[src/rtl/vga_bus_arbiter_if.sv]
// Bundle of request, completion, pixel and status signals between the drawing
// clients, the arbiter and the VGA adapter.
interface vga_bus_arbiter_if #(
  parameter int unsigned NUM_REQ = 4
);
  logic [NUM_REQ-1:0]    req;
  logic [NUM_REQ-1:0]    done_in;
  logic [8*NUM_REQ-1:0]  req_x_in;
  logic [8*NUM_REQ-1:0]  req_y_in;
  logic [24*NUM_REQ-1:0] req_rgb_in;
  logic [NUM_REQ-1:0]    req_plot_in;
  logic [NUM_REQ-1:0]    start;
  logic [NUM_REQ-1:0]    grant;
  logic [7:0]            vga_x;
  logic [7:0]            vga_y;
  logic [23:0]           vga_colour;
  logic                  vga_plot;
  logic                  busy;
  logic                  timeout_err;

  // Arbiter side
  modport master (
    input  req, done_in, req_x_in, req_y_in, req_rgb_in, req_plot_in,
    output start, grant, vga_x, vga_y, vga_colour, vga_plot, busy, timeout_err
  );

  // Client / adapter side
  modport slave (
    output req, done_in, req_x_in, req_y_in, req_rgb_in, req_plot_in,
    input  start, grant, vga_x, vga_y, vga_colour, vga_plot, busy, timeout_err
  );
endinterface

[src/rtl/vga_bus_arbiter.sv]
// Round-robin owner of the single VGA pixel port: grants one drawing client at a
// time, pulses its start, and forwards only its pixel bus through a registered mux.
module vga_bus_arbiter #(
  parameter int unsigned       NUM_REQ        = 4,
  parameter int unsigned       TO_W           = 18,
  parameter logic [TO_W-1:0]   TIMEOUT_CYCLES = 18'd70000
) (
  input  logic                  clk,
  input  logic                  resetn,
  vga_bus_arbiter_if.master     bus
);

  localparam int unsigned IDX_W = (NUM_REQ > 1) ? $clog2(NUM_REQ) : 1;

  typedef enum logic [1:0] {
    IDLE    = 2'd0,
    START   = 2'd1,
    WAIT    = 2'd2,
    RELEASE = 2'd3
  } state_e;

  state_e             state_q, state_d;
  logic [NUM_REQ-1:0] grant_q, grant_d;
  logic [NUM_REQ-1:0] start_q, start_d;
  logic [IDX_W-1:0]   ptr_q, ptr_d;
  logic [TO_W-1:0]    wd_q, wd_d;
  logic [7:0]         vga_x_q, vga_x_d;
  logic [7:0]         vga_y_q, vga_y_d;
  logic [23:0]        vga_col_q, vga_col_d;
  logic               plot_q, plot_d;
  logic               busy_q, busy_d;
  logic               terr_q, terr_d;

  logic               pick_found;
  logic [IDX_W-1:0]   pick_idx;
  logic [IDX_W-1:0]   g_idx;

  // Index arithmetic modulo NUM_REQ; offsets stay below NUM_REQ so one subtract suffices
  function automatic logic [IDX_W-1:0] wrap_inc(input logic [IDX_W-1:0] base,
                                                input int unsigned      off);
    int unsigned s;
    s = 32'(base) + off;
    if (s >= NUM_REQ) s = s - NUM_REQ;
    return IDX_W'(s);
  endfunction

  // First requester scanning circularly from the priority pointer
  always_comb begin
    pick_found = 1'b0;
    pick_idx   = '0;
    for (int unsigned k = 0; k < NUM_REQ; k++) begin
      if (!pick_found && bus.req[wrap_inc(ptr_q, k)]) begin
        pick_found = 1'b1;
        pick_idx   = wrap_inc(ptr_q, k);
      end
    end
  end

  // Encode the one-hot grant back to the owner index
  always_comb begin
    g_idx = '0;
    for (int unsigned k = 0; k < NUM_REQ; k++) begin
      if (grant_q[k]) g_idx = IDX_W'(k);
    end
  end

  always_comb begin
    state_d   = state_q;
    grant_d   = grant_q;
    start_d   = '0;
    ptr_d     = ptr_q;
    wd_d      = '0;
    terr_d    = terr_q;
    vga_x_d   = vga_x_q;
    vga_y_d   = vga_y_q;
    vga_col_d = vga_col_q;
    plot_d    = 1'b0;

    case (state_q)
      IDLE: begin
        if (pick_found) begin
          grant_d = NUM_REQ'(1) << pick_idx;
          start_d = NUM_REQ'(1) << pick_idx;
          state_d = START;
        end
      end
      START: begin
        state_d = WAIT;
      end
      WAIT: begin
        // Completion wins over a simultaneous watchdog expiry
        if (bus.done_in[g_idx]) begin
          state_d = RELEASE;
          grant_d = '0;
          ptr_d   = wrap_inc(g_idx, 32'd1);
        end else if (wd_q == (TIMEOUT_CYCLES - TO_W'(1))) begin
          terr_d  = 1'b1;
          state_d = RELEASE;
          grant_d = '0;
          ptr_d   = wrap_inc(g_idx, 32'd1);
        end else begin
          wd_d = wd_q + TO_W'(1);
        end
      end
      RELEASE: begin
        grant_d = '0;
        state_d = IDLE;
      end
      default: begin
        grant_d = '0;
        state_d = IDLE;
      end
    endcase

    // Only the owner's pixel bus reaches the adapter; coordinates hold otherwise
    if (state_q == START || state_q == WAIT) begin
      vga_x_d   = bus.req_x_in[32'(g_idx)*8 +: 8];
      vga_y_d   = bus.req_y_in[32'(g_idx)*8 +: 8];
      vga_col_d = bus.req_rgb_in[32'(g_idx)*24 +: 24];
      plot_d    = bus.req_plot_in[g_idx];
    end
  end

  assign busy_d = (state_d != IDLE);

  always_ff @(posedge clk) begin
    if (!resetn) begin
      state_q   <= IDLE;
      grant_q   <= '0;
      start_q   <= '0;
      ptr_q     <= '0;
      wd_q      <= '0;
      vga_x_q   <= '0;
      vga_y_q   <= '0;
      vga_col_q <= '0;
      plot_q    <= 1'b0;
      busy_q    <= 1'b0;
      terr_q    <= 1'b0;
    end else begin
      state_q   <= state_d;
      grant_q   <= grant_d;
      start_q   <= start_d;
      ptr_q     <= ptr_d;
      wd_q      <= wd_d;
      vga_x_q   <= vga_x_d;
      vga_y_q   <= vga_y_d;
      vga_col_q <= vga_col_d;
      plot_q    <= plot_d;
      busy_q    <= busy_d;
      terr_q    <= terr_d;
    end
  end

  assign bus.start       = start_q;
  assign bus.grant       = grant_q;
  assign bus.vga_x       = vga_x_q;
  assign bus.vga_y       = vga_y_q;
  assign bus.vga_colour  = vga_col_q;
  assign bus.vga_plot    = plot_q;
  assign bus.busy        = busy_q;
  assign bus.timeout_err = terr_q;

endmodule

[src/flat_wrapper.sv]
// flat-port wrapper written by rule: the top's interface ports become plain ports
module vga_bus_arbiter_flat 
#(
  parameter int unsigned       NUM_REQ        = 4,
  parameter int unsigned       TO_W           = 18,
  parameter logic [TO_W-1:0]   TIMEOUT_CYCLES = 18'd70000
)
  (clk, resetn, bus_req, bus_done_in, bus_req_x_in, bus_req_y_in, bus_req_rgb_in, bus_req_plot_in, bus_start, bus_grant, bus_vga_x, bus_vga_y, bus_vga_colour, bus_vga_plot, bus_busy, bus_timeout_err);
  vga_bus_arbiter_if #(.NUM_REQ(NUM_REQ)) bus_i ();
  input  logic clk;
  input  logic resetn;
  input wire logic [$bits(bus_i.req)-1:0] bus_req;
  input wire logic [$bits(bus_i.done_in)-1:0] bus_done_in;
  input wire logic [$bits(bus_i.req_x_in)-1:0] bus_req_x_in;
  input wire logic [$bits(bus_i.req_y_in)-1:0] bus_req_y_in;
  input wire logic [$bits(bus_i.req_rgb_in)-1:0] bus_req_rgb_in;
  input wire logic [$bits(bus_i.req_plot_in)-1:0] bus_req_plot_in;
  output wire logic [$bits(bus_i.start)-1:0] bus_start;
  output wire logic [$bits(bus_i.grant)-1:0] bus_grant;
  output wire logic [$bits(bus_i.vga_x)-1:0] bus_vga_x;
  output wire logic [$bits(bus_i.vga_y)-1:0] bus_vga_y;
  output wire logic [$bits(bus_i.vga_colour)-1:0] bus_vga_colour;
  output wire logic [$bits(bus_i.vga_plot)-1:0] bus_vga_plot;
  output wire logic [$bits(bus_i.busy)-1:0] bus_busy;
  output wire logic [$bits(bus_i.timeout_err)-1:0] bus_timeout_err;
  assign bus_i.req = bus_req;
  assign bus_i.done_in = bus_done_in;
  assign bus_i.req_x_in = bus_req_x_in;
  assign bus_i.req_y_in = bus_req_y_in;
  assign bus_i.req_rgb_in = bus_req_rgb_in;
  assign bus_i.req_plot_in = bus_req_plot_in;
  assign bus_start = bus_i.start;
  assign bus_grant = bus_i.grant;
  assign bus_vga_x = bus_i.vga_x;
  assign bus_vga_y = bus_i.vga_y;
  assign bus_vga_colour = bus_i.vga_colour;
  assign bus_vga_plot = bus_i.vga_plot;
  assign bus_busy = bus_i.busy;
  assign bus_timeout_err = bus_i.timeout_err;
  vga_bus_arbiter #(.NUM_REQ(NUM_REQ), .TO_W(TO_W), .TIMEOUT_CYCLES(TIMEOUT_CYCLES)) u_core (.clk(clk), .resetn(resetn), .bus(bus_i));
endmodule
[config.mk]
export PLATFORM = ihp-sg13g2
export DESIGN_NAME = vga_bus_arbiter_flat
export DESIGN_NICKNAME = d
export VERILOG_FILES = /design/src/rtl/vga_bus_arbiter_if.sv /design/src/rtl/vga_bus_arbiter.sv /design/src/flat_wrapper.sv
export SDC_FILE = /design/constraint.sdc
export NUM_CORES = 1
export LEC_CHECK = 0
export CAP_MARGIN = 10
export CORE_MARGIN = 22
export CORE_UTILIZATION = 57
export DETAILED_ROUTE_END_ITERATION = 8
export DONT_BUFFER_PORTS = 1
export GPL_TIMING_DRIVEN = 0
export HOLD_SLACK_MARGIN = 0.1
export PLACE_DENSITY = 0.82
export RECOVER_POWER = 100
export SLEW_MARGIN = 0
export SYNTH_ARGS = -nofsm -noshare
export SYNTH_HDL_FRONTEND = slang
export SYNTH_SLANG_ARGS = --single-unit
export TNS_END_PERCENT = 100
[constraint.sdc]
create_clock -name clk -period 1.15 [get_ports clk]
set_input_delay 0.0575 -clock clk [delete_from_list [all_inputs] [get_ports clk]]
set_output_delay 0.0575 -clock clk [all_outputs]
set_load 0.005 [all_outputs]
==> out/qor.yml, run 1 <==
synthesis.area_mm2: 0.00808
hp-class: "input pin to flip-flop"
layout.nets: 1022
grt_pass1_vias: 5503
yosysSeqAreaShare_pct: 44.3
cts-htree-levels: 4
slew-limit-headroom_pct: 86.9
n_tap_cell: 0
drt_iter0_drc: 1053
antenna_found_initial: 0
preCtsSetupSlack_ps: -564
grt_start_max_net_pins: 17
use_metal4_pct: 5.53
clockBufferDepth: 2
outcome: "finished with violations"
clkSinkCount: 73
synth_cells: 540
period_share_pct: 138
yosysWarnings: 1
worst_pin_slew_ps: 329
p_leak_nw: 227
via_count: 6734
dieArea_mm2: 0.0266
violations: "max-fanout violations, negative setup slack"
setup_viol: 69
dr.pass1.iters: 7
rsz0062_at_grt: "true"
cp_data_required_time_ps: 1370
cp_slowest_cell: "nor4_2"
wl_um: 44400
cp_max_fo: 5
final_cell_mix: "dlygate4sd3_1 (153), nand2_1 (102), tiehi (73)"
groute.usage.overall_pct: 16.1
io_buffers: 0
fin_skew_ps: 10.7
fp-row-count: 31
die_h_um: 163
dp_hpwl_um: 18200
min_period_ps: 1580
endpoint_kind: "flip-flop"
synth_cell_types: 32
final_common_cell: "dlygate4sd3_1"
drv_fanout: 1
p_per_area_mw_per_mm2: 762
cts_buffers: 17
criticalPathCategory: "flip-flop to flip-flop"
initial_core_util_pct: 58.2
die_x_um: 163
critPathBufInv: 2
setup_slack_ps: -433
n_antenna_cell: 0
clk_latency_ps: 350
overflow: 0
grt.busiest_layer: "Metal2"
cp.arrival_ps: 1800
place_congestion: 0.604
ys_ff_latch: 73
cp-start-kind: "flip-flop"
grtUsagemetal2_pct: 42.0
peakVddDrop_mv: 14.9
grt_util_metal3_pct: 20.3
path_cells: "nand4_1 -> buf_2 -> buf_1 -> nor4_2 -> nand3_1 -> xor2_1 -> nor2_2"
clk_pin_slew_ps: 40
setup_tns_ps: -12670
drive_gt1_share_pct: 24.9
drc: 0
routed_via_density: 7.89
avgSynthCellArea_um2: 15.0
coreArea_mm2: 0.0139
antenna_left: 0
areaGrowthSynthToFinish_pct: 64.3
drv_cap: 0
timing.final.hold_violations: 0
critPathMaxStageDelay_ps: 260
root_buffer: "buf_4"
critPathTopFamily: "simple AND/OR/NAND/NOR gates"
slew_viol_final: 0
grt_pass1_wl_um: 45900
wire_per_inst_um: 52.0
clock.fmax_mhz: 632
pin_count: 225
cts_tree: "done"
[worst reg2reg max path: cells and delay by family (launching register included)]
family,cells,stage delay (ps)
xor+xnor,1,210
buf+inv,2,270
flops,1,240
simple gates,4,740
[logic make-up after synthesis]
kind of cell	count (synthesis)	synth area share, %
mux	42	9.43
flops	73	44.3
other cells	1	0.0898
buf+inv	53	5.97
simple gates	210	20.7
xor+xnor	18	3.23
compound gates	143	16.3
[synth_stat cells]
cell type | count | area [um2]
nand2b_1 | 5 | 45.4
nor3_1 | 6 | 54.4
tiehi | 1 | 7.26
mux2_1 | 42 | 762
a221oi_1 | 1 | 14.5
buf_16 | 1 | 45.4
and4_1 | 2 | 29.0
nor2_1 | 26 | 189
buf_2 | 2 | 18.1
or3_1 | 1 | 12.7
xor2_1 | 12 | 174
nor4_1 | 3 | 32.7
o21ai_1 | 46 | 417
buf_1 | 34 | 247
nand2_1 | 137 | 994
dfrbpq_1 | 73 | 3580
inv_8 | 1 | 18.1
a22oi_1 | 3 | 32.5
and2_1 | 4 | 36.3
nor4_2 | 1 | 21.8
nor2b_1 | 2 | 18.1
or2_1 | 2 | 18.1
inv_1 | 11 | 59.9
nand4_1 | 7 | 76.2
and3_1 | 1 | 12.7
nor3_2 | 1 | 16.3
xnor2_1 | 6 | 87.1
nand3_1 | 10 | 90.7
buf_8 | 4 | 94.3
or4_1 | 2 | 29.0
a21oi_1 | 91 | 826
a21o_1 | 2 | 25.4
[flip-flops by register name, indices dropped and copies added, names as in the netlist]
name                    count
u_core.bus.vga_plot         1
u_core.bus.grant            4
u_core.state_q              2
u_core.bus.vga_y            8
u_core.bus.busy             1
u_core.bus.vga_colour      24
u_core.bus.vga_x            8
u_core.wd_q                18
u_core.bus.start            4
u_core.bus.timeout_err      1
u_core.ptr_q                2
[worst paths after layout]
kind / start / end / slack, ps / cells after the start
worst max register to register: u_core.wd_q[0]$_SDFF_PP0_ / u_core.wd_q[17]$_SDFF_PP0_ / -430 / 7
worst max-delay path: u_core.wd_q[0]$_SDFF_PP0_ / u_core.wd_q[17]$_SDFF_PP0_ / -430 / 7
worst min-delay path: bus_req_rgb_in[17] / u_core.bus.vga_colour[17]$_SDFFE_PN0P_ / 80 / 5
worst min register to register: u_core.bus.vga_colour[17]$_SDFFE_PN0P_ / u_core.bus.vga_colour[17]$_SDFFE_PN0P_ / 320 / 2
[stage by stage]
step	std cells	util, %	total power, mW	hold WS [ps]	area (um2)
2_1_floorplan	612	-	5.73	167	8600
3_3_place_gp	612	61.9	6.19	175	8600
3_5_place_dp	645	63.7	6.37	179	8840
4_1_cts	823	86.4	8.62	54.6	12000
5_1_grt	853	95.6	10.3	51.7	13300
6_report	853	95.6	10.1	76.7	13300
[repair_timing]
action                                  in CTS  in global routing
setup buffers                               21                 19
resized for setup                           82                170
hold buffers                               138                 15
endpoints found under the hold margin       54                 15
endpoints found under the setup margin      68                 69
pin swaps                                   27                 89
[where the power goes]
group / internal [mW] / switching [mW]
sequential: 4.36 / 0.504
clock: 1.07 / 0.946
combinational: 1.50 / 1.75
[per-layer routing]
layer / up-vias / wire, um
Metal1: 2436 / -
Metal2: 3223 / 17500
Metal3: 1005 / 16700
Metal4: 70 / 9710
Metal5: - / 456
[final cells by class]
cell class	instances	area (um2)
multi-input combinational	413	4540
clock buffer	17	392
timing repair buffer	220	3580
buffer	38	526
sequential	73	3590
fill	189	611
inverter	12	81.6
tie	73	530
clock inverter	7	38.1
(Power assumes the default switching activity.)
==> run 2: changes to the inputs <==
==> constraint.sdc (replaced) <==
create_clock -name clk -period 1.15 [get_ports clk]
set_input_delay 0.0575 -clock clk [delete_from_list [all_inputs] [get_ports clk]]
set_output_delay 0.0575 -clock clk [all_outputs]
set_load 0.05 [all_outputs]
==> run 2 against run 1 <==
The flow still finishes with violations (max-fanout violations, negative setup slack). Wire length is 9.6% lower. Via count is 4.9% lower. Worst hold slack better by 23 ps. Global-route usage is 0.40 points lower. Sequential share of layout area is 0.25 points higher. Sequential cell count stayed put. Register-to-register slack better by 50 ps. Largest cell class unchanged. Largest power group unchanged.
==> out/qor.yml, run 2 (same netlist as run 1, synthesis figures left out) <==
clock.fmax_mhz: 651  # was 632 MHz
cp_max_fo: 5  # unchanged
whs_ps: 99.8  # was 76.7 ps
clkSinkCount: 73  # unchanged
dr.pass1.iters: 5  # was 7
p_leak_nw: 233  # was 227 nW
dp_hpwl_um: 18200  # about the same
overflow: 0  # unchanged
grt_pass1_wl_um: 44900  # was 45900 um
ff_latch_area_mm2: 0.00359  # about the same
coreArea_mm2: 0.0139  # unchanged
endpoint_kind: "flip-flop"  # unchanged
n_tap_cell: 0  # unchanged
initial_core_util_pct: 58.2  # unchanged
nFillCells: 193  # was 189
criticalPathCategory: "flip-flop to flip-flop"  # unchanged
place_congestion: 0.606  # was 0.604
slew_viol_final: 0  # unchanged
wire_per_inst_um: 48.0  # was 52.0 um
fp-row-count: 31  # unchanged
preCtsSetupSlack_ps: -587  # was -564 ps
p_per_area_mw_per_mm2: 819  # was 762 mW/mm2
dieArea_mm2: 0.0266  # unchanged
timing.final.hold_violations: 0  # unchanged
drt_iter0_drc: 832  # was 1053
die_h_um: 163  # unchanged
slew-limit-headroom_pct: 82.7  # was 86.9%
drc: 0  # unchanged
rsz0062_at_grt: "true"  # unchanged
clk_pin_slew_ps: 40  # about the same
outcome: "finished with violations"  # unchanged
drv_fanout: 1  # unchanged
setup_tns_ps: -15150  # was -12670 ps
drv_cap: 0  # unchanged
grt_start_max_net_pins: 17  # unchanged
pin_count: 225  # unchanged
cts-htree-levels: 4  # unchanged
final_common_cell: "dlygate4sd3_1"  # unchanged
largest_reg_flops: 24  # unchanged
cts_tree: "done"  # unchanged
multiInputGateArea_mm2: 0.00452  # was 0.00454 mm2
n_antenna_cell: 0  # unchanged
setup_slack_ps: -385  # was -433 ps
layout.nets: 1004  # was 1022
cp_data_required_time_ps: 1360  # was 1370 ps
root_buffer: "buf_4"  # unchanged
cp.arrival_ps: 1740  # was 1800 ps
antenna_left: 0  # unchanged
worst_pin_slew_ps: 433  # was 329 ps
io_buffers: 0  # unchanged
violations: "max-fanout violations, negative setup slack"  # unchanged
fin_skew_ps: 11.5  # was 10.7 ps
cp-start-kind: "flip-flop"  # unchanged
hp-class: "input pin to flip-flop"  # unchanged
drive_gt1_share_pct: 24.1  # was 24.9%
via_count: 6403  # was 6734
die_x_um: 163  # unchanged
wl_um: 40100  # was 44400 um
peakVddDrop_mv: 12.8  # was 14.9 mV
clk_latency_ps: 340  # was 350 ps
setup_viol: 69  # unchanged
routed_via_density: 7.67  # was 7.89
antenna_found_initial: 0  # unchanged
final_cell_mix: "dlygate4sd3_1 (153), nand2_1 (103), tiehi (73)"  # was dlygate4sd3_1 (153), nand2_1 (102), tiehi (73)
period_share_pct: 133  # was 138%
min_period_ps: 1540  # was 1580 ps
cts_buffers: 17  # unchanged
groute.usage.overall_pct: 15.7  # was 16.1%
clockBufferDepth: 2  # unchanged
areaGrowthSynthToFinish_pct: 62.7  # was 64.3%
grt_pass1_vias: 5319  # was 5503
run 2: worst max-delay path, stage by stage, from the launching register on:
cell,delay [ps]
dfrbpq_2,240
nand4_1,200
buf_2,160
nor4_1,350
nand3_1,220
xor2_1,160
nor2_2,80
run 2: routing by layer:
layer | wire length [um] | global-route usage [%]
Metal3 | 14900 | 19.8
Metal5 | 189 | 0.147
Metal4 | 7720 | 3.60
Metal2 | 17300 | 42.6
run 2: area by class of cell:
cell class                      instances  share of cell area, %
Multi-Input combinational cell        413                   34.4
Sequential cell                        73                   27.3
Timing Repair Buffer                  200                   25.8
Buffer                                 40                   4.60
Tie cell                               73                   4.03
Clock buffer                           17                   2.98
Inverter                               12                  0.635
Clock inverter                          7                  0.290
run 2: final timing paths:
| path | to | start | cells after the start | slack [ps] |
|---|---|---|---|---|
| max | u_core.wd_q[17]$_SDFF_PP0_ | u_core.wd_q[0]$_SDFF_PP0_ | 6 | -390 |
| min | u_core.bus.vga_x[7]$_SDFFE_PN0P_ | bus_req_x_in[7] | 5 | 100 |
| min reg2reg | u_core.wd_q[0]$_SDFF_PP0_ | u_core.wd_q[0]$_SDFF_PP0_ | 1 | 330 |
| max reg2reg | u_core.wd_q[17]$_SDFF_PP0_ | u_core.wd_q[0]$_SDFF_PP0_ | 6 | -390 |
run 2: power breakdown:
part	switching (mW)	internal, mW	total [mW]
registers	1.47	4.36	5.82
clock network	0.854	1.07	1.92
logic	1.64	1.38	3.01
total	3.96	6.80	10.8
run 2: what timing repair did:
action / CTS / global route
hold buffers: 136 / 17
endpoints found under the setup margin: 68 / 68
gates resized for setup: 91 / 142
hold endpoints to repair: 56 / 17
pin swaps: 25 / 68
gates cloned: 0 / 0
setup buffers: 7 / 7
run 2: through the flow:
stage / total power [mW] / instance area, um2 / instances / utilization, %
after floorplan: 6.71 / 8610 / 612 / -
after global placement: 7.17 / 8610 / 612 / 62.0
after detailed placement: 7.34 / 8840 / 644 / 63.7
after CTS: 9.65 / 12100 / 810 / 86.9
after global routing: 10.9 / 13100 / 835 / 94.6
final: 10.8 / 13100 / 835 / 94.6
==> run 3: changes to the inputs <==
--- a/config.mk
+++ b/config.mk
@@ -12,6 +12,7 @@
 export DONT_BUFFER_PORTS = 1
 export GPL_TIMING_DRIVEN = 0
 export HOLD_SLACK_MARGIN = 0.1
+export MAX_ROUTING_LAYER = Metal4
 export PLACE_DENSITY = 0.82
 export RECOVER_POWER = 100
 export SLEW_MARGIN = 0
==> run 3 against run 2 <==
Final cell count unchanged. Worst hold slack improved by 5.6 ps. The flow still finishes with violations (max-fanout violations, negative setup slack). Power increased by 2.2%. Sequential share of layout area fell by 0.060 points. Setup slack lost 80 ps. Count of clock-buffer cells in the layout unchanged. Clock skew decreased by 2.6 ps. Utilization increased by 0.21 points. Highest routed layer is now Metal4. First-iteration DRC count is 12% higher.
==> out/qor.yml, run 3 (same netlist as run 1, synthesis figures left out) <==
switching_share_pct: 38.0  # was 36.8%
pin_count: 225  # unchanged
wl_um: 42900  # was 40100 um
dr.pass1.iters: 5  # unchanged
via_count: 6558  # was 6403
p_leak_nw: 229  # was 233 nW
cp-start-kind: "flip-flop"  # unchanged
outcome: "finished with violations"  # unchanged
overflow: 0  # unchanged
cts_buffers: 17  # unchanged
drv_cap: 0  # unchanged
r2r-start: "u_core.wd_q[0]$_SDFF_PP0_"  # unchanged
io_buffers: 0  # unchanged
pwr-share-comb_pct: 28.1  # was 28.0%
clkPwrFrac_pct: 18.7  # was 17.9%
clk_latency_ps: 350  # was 340 ps
antenna_found_initial: 0  # unchanged
drive_gt1_share_pct: 24.4  # was 24.1%
cts_tree: "done"  # unchanged
place_congestion: 0.761  # was 0.606
p_int_mw: 6.81  # was 6.80 mW
whs_ps: 105  # was 99.8 ps
r2r_end: "u_core.wd_q[12]$_SDFF_PP0_"  # was u_core.wd_q[17]$_SDFF_PP0_
r2r_slack_ps: -470  # was -390 ps
fin_skew_ps: 8.85  # was 11.5 ps
power_frac_seq_pct: 53.1  # was 54.1%
groute.usage.overall_pct: 21.9  # was 15.7%
drv_fanout: 1  # unchanged
endpoint: "u_core.wd_q[12]$_SDFF_PP0_"  # was u_core.wd_q[17]$_SDFF_PP0_
slew_viol_final: 0  # unchanged
final_common_cell: "dlygate4sd3_1"  # unchanged
rsz0062_at_grt: "true"  # unchanged
antenna_left: 0  # unchanged
rr_worst_depth: 7  # was 6
violations: "max-fanout violations, negative setup slack"  # unchanged
die_h_um: 163  # unchanged
worst_pin_slew_ps: 428  # was 433 ps
drc: 0  # unchanged
root_buffer: "buf_4"  # unchanged
stdcell_area_mm2: 0.0132  # was 0.0131 mm2
cp_max_fo: 6  # was 5
clockBufferDepth: 2  # unchanged
drt_iter0_drc: 929  # was 832
cp-startpoint: "u_core.wd_q[0]$_SDFF_PP0_"  # unchanged
place_area_mm2: 0.00884  # unchanged
wire_per_inst_um: 51.4  # was 48.0 um
timing.final.hold_violations: 0  # unchanged
n_antenna_cell: 0  # unchanged
cp.arrival_ps: 1830  # was 1740 ps
period_share_pct: 140  # was 133%
clkSinkCount: 73  # unchanged
final_cell_mix: "dlygate4sd3_1 (152), nand2_1 (103), tiehi (73)"  # was dlygate4sd3_1 (153), nand2_1 (103), tiehi (73)
cts-htree-levels: 4  # unchanged
fp-row-count: 31  # unchanged
areaGrowthSynthToFinish_pct: 63.0  # was 62.7%
cp_data_required_time_ps: 1370  # was 1360 ps
grt_pass1_wl_um: 45100  # was 44900 um
p_sw_mw: 4.18  # was 3.96 mW
initial_core_util_pct: 58.2  # unchanged
peakVddDrop_mv: 19.9  # was 12.8 mV
setup_slack_ps: -465  # was -385 ps
setup_viol: 68  # was 69
dp_hpwl_um: 18200  # unchanged
endpoint_kind: "flip-flop"  # unchanged
dieArea_mm2: 0.0266  # unchanged
die_x_um: 163  # unchanged
largest_reg_flops: 24  # unchanged
grt_start_max_net_pins: 17  # unchanged
min_period_ps: 1620  # was 1540 ps
routed_via_density: 7.85  # was 7.67
clock.fmax_mhz: 619  # was 651 MHz
criticalPathCategory: "flip-flop to flip-flop"  # unchanged
grt_pass1_vias: 5359  # was 5319
p_per_area_mw_per_mm2: 835  # was 819 mW/mm2
clk_pin_slew_ps: 40  # about the same
slew-limit-headroom_pct: 82.9  # was 82.7%
hp-class: "input pin to flip-flop"  # unchanged
layout.nets: 1004  # unchanged
n_tap_cell: 0  # unchanged
coreArea_mm2: 0.0139  # unchanged
[run 3: cell count changes in the layout (fill, tap and decap cells not counted), sizes merged]
cell	previous run	this run
buf	104	105
dlygate4sd3	153	152
[run 3: routing by layer]
metal,up-vias,wire (um),global-route usage [%]
Metal3,1008,16200,19.9
Metal4,0,9090,3.83
Metal2,3147,17600,42.6
Metal5,-,0,-
Metal1,2403,-,-
[run 3: power by group through the flow]
stage | clock [mW] | combinational [mW] | sequential, mW
floorplan | 0 | 1.16 | 5.55
global placement | 0 | 1.44 | 5.73
detailed placement | 0 | 1.59 | 5.74
CTS | 1.78 | 2.14 | 5.72
global route | 2.07 | 3.16 | 5.88
finish | 2.06 | 3.09 | 5.84
[run 3: critical path, cell delays in order, from the launching register on]
cell and delay (ps):
dfrbpq_2 230, nand4_1 230, buf_2 170, buf_1 110, nor3_2 260, nand4_1 230, xor2_1 160, nor2_2 90
[run 3: layout make-up]
type,instances,area (um2)
Tie cell,73,530
Inverter,12,83.5
Timing Repair Buffer,200,3390
Clock buffer,17,392
Multi-Input combinational cell,413,4530
Buffer,40,622
Clock inverter,7,38.1
Sequential cell,73,3590
Fill cell,209,719
[run 3: worst min path at each step]
stage	startpoint	end	cells after the start
2_1_floorplan	bus_req_plot_in[3]	u_core.bus.vga_plot$_SDFF_PN0_	2
3_3_place_gp	bus_req_plot_in[3]	u_core.bus.vga_plot$_SDFF_PN0_	2
3_5_place_dp	bus_req_plot_in[3]	u_core.bus.vga_plot$_SDFF_PN0_	2
4_1_cts	bus_req_rgb_in[7]	u_core.bus.vga_colour[7]$_SDFFE_PN0P_	5
5_1_grt	bus_req_y_in[5]	u_core.bus.vga_y[5]$_SDFFE_PN0P_	5
6_report	bus_req_rgb_in[22]	u_core.bus.vga_colour[22]$_SDFFE_PN0P_	5
[run 3: through the flow]
stage,power (mW),util [%],instances,worst slack [ps],setup TNS [ps]
after floorplan,6.71,-,612,-16.6,-32.5
after global placement,7.17,62.0,612,-218,-8250
after detailed placement,7.34,63.7,644,-587,-28880
after CTS,9.65,86.9,810,-159,-6190
after global routing,11.1,94.8,835,-482,-20880
final,11.0,94.8,835,-465,-19540
[run 3: repair_timing]
item | in CTS | in global routing
endpoints found under the hold margin | 56 | 16
setup buffers | 7 | 8
hold buffers | 136 | 16
resized for setup | 91 | 145
pin swaps | 25 | 70
endpoints found under the setup margin | 68 | 68
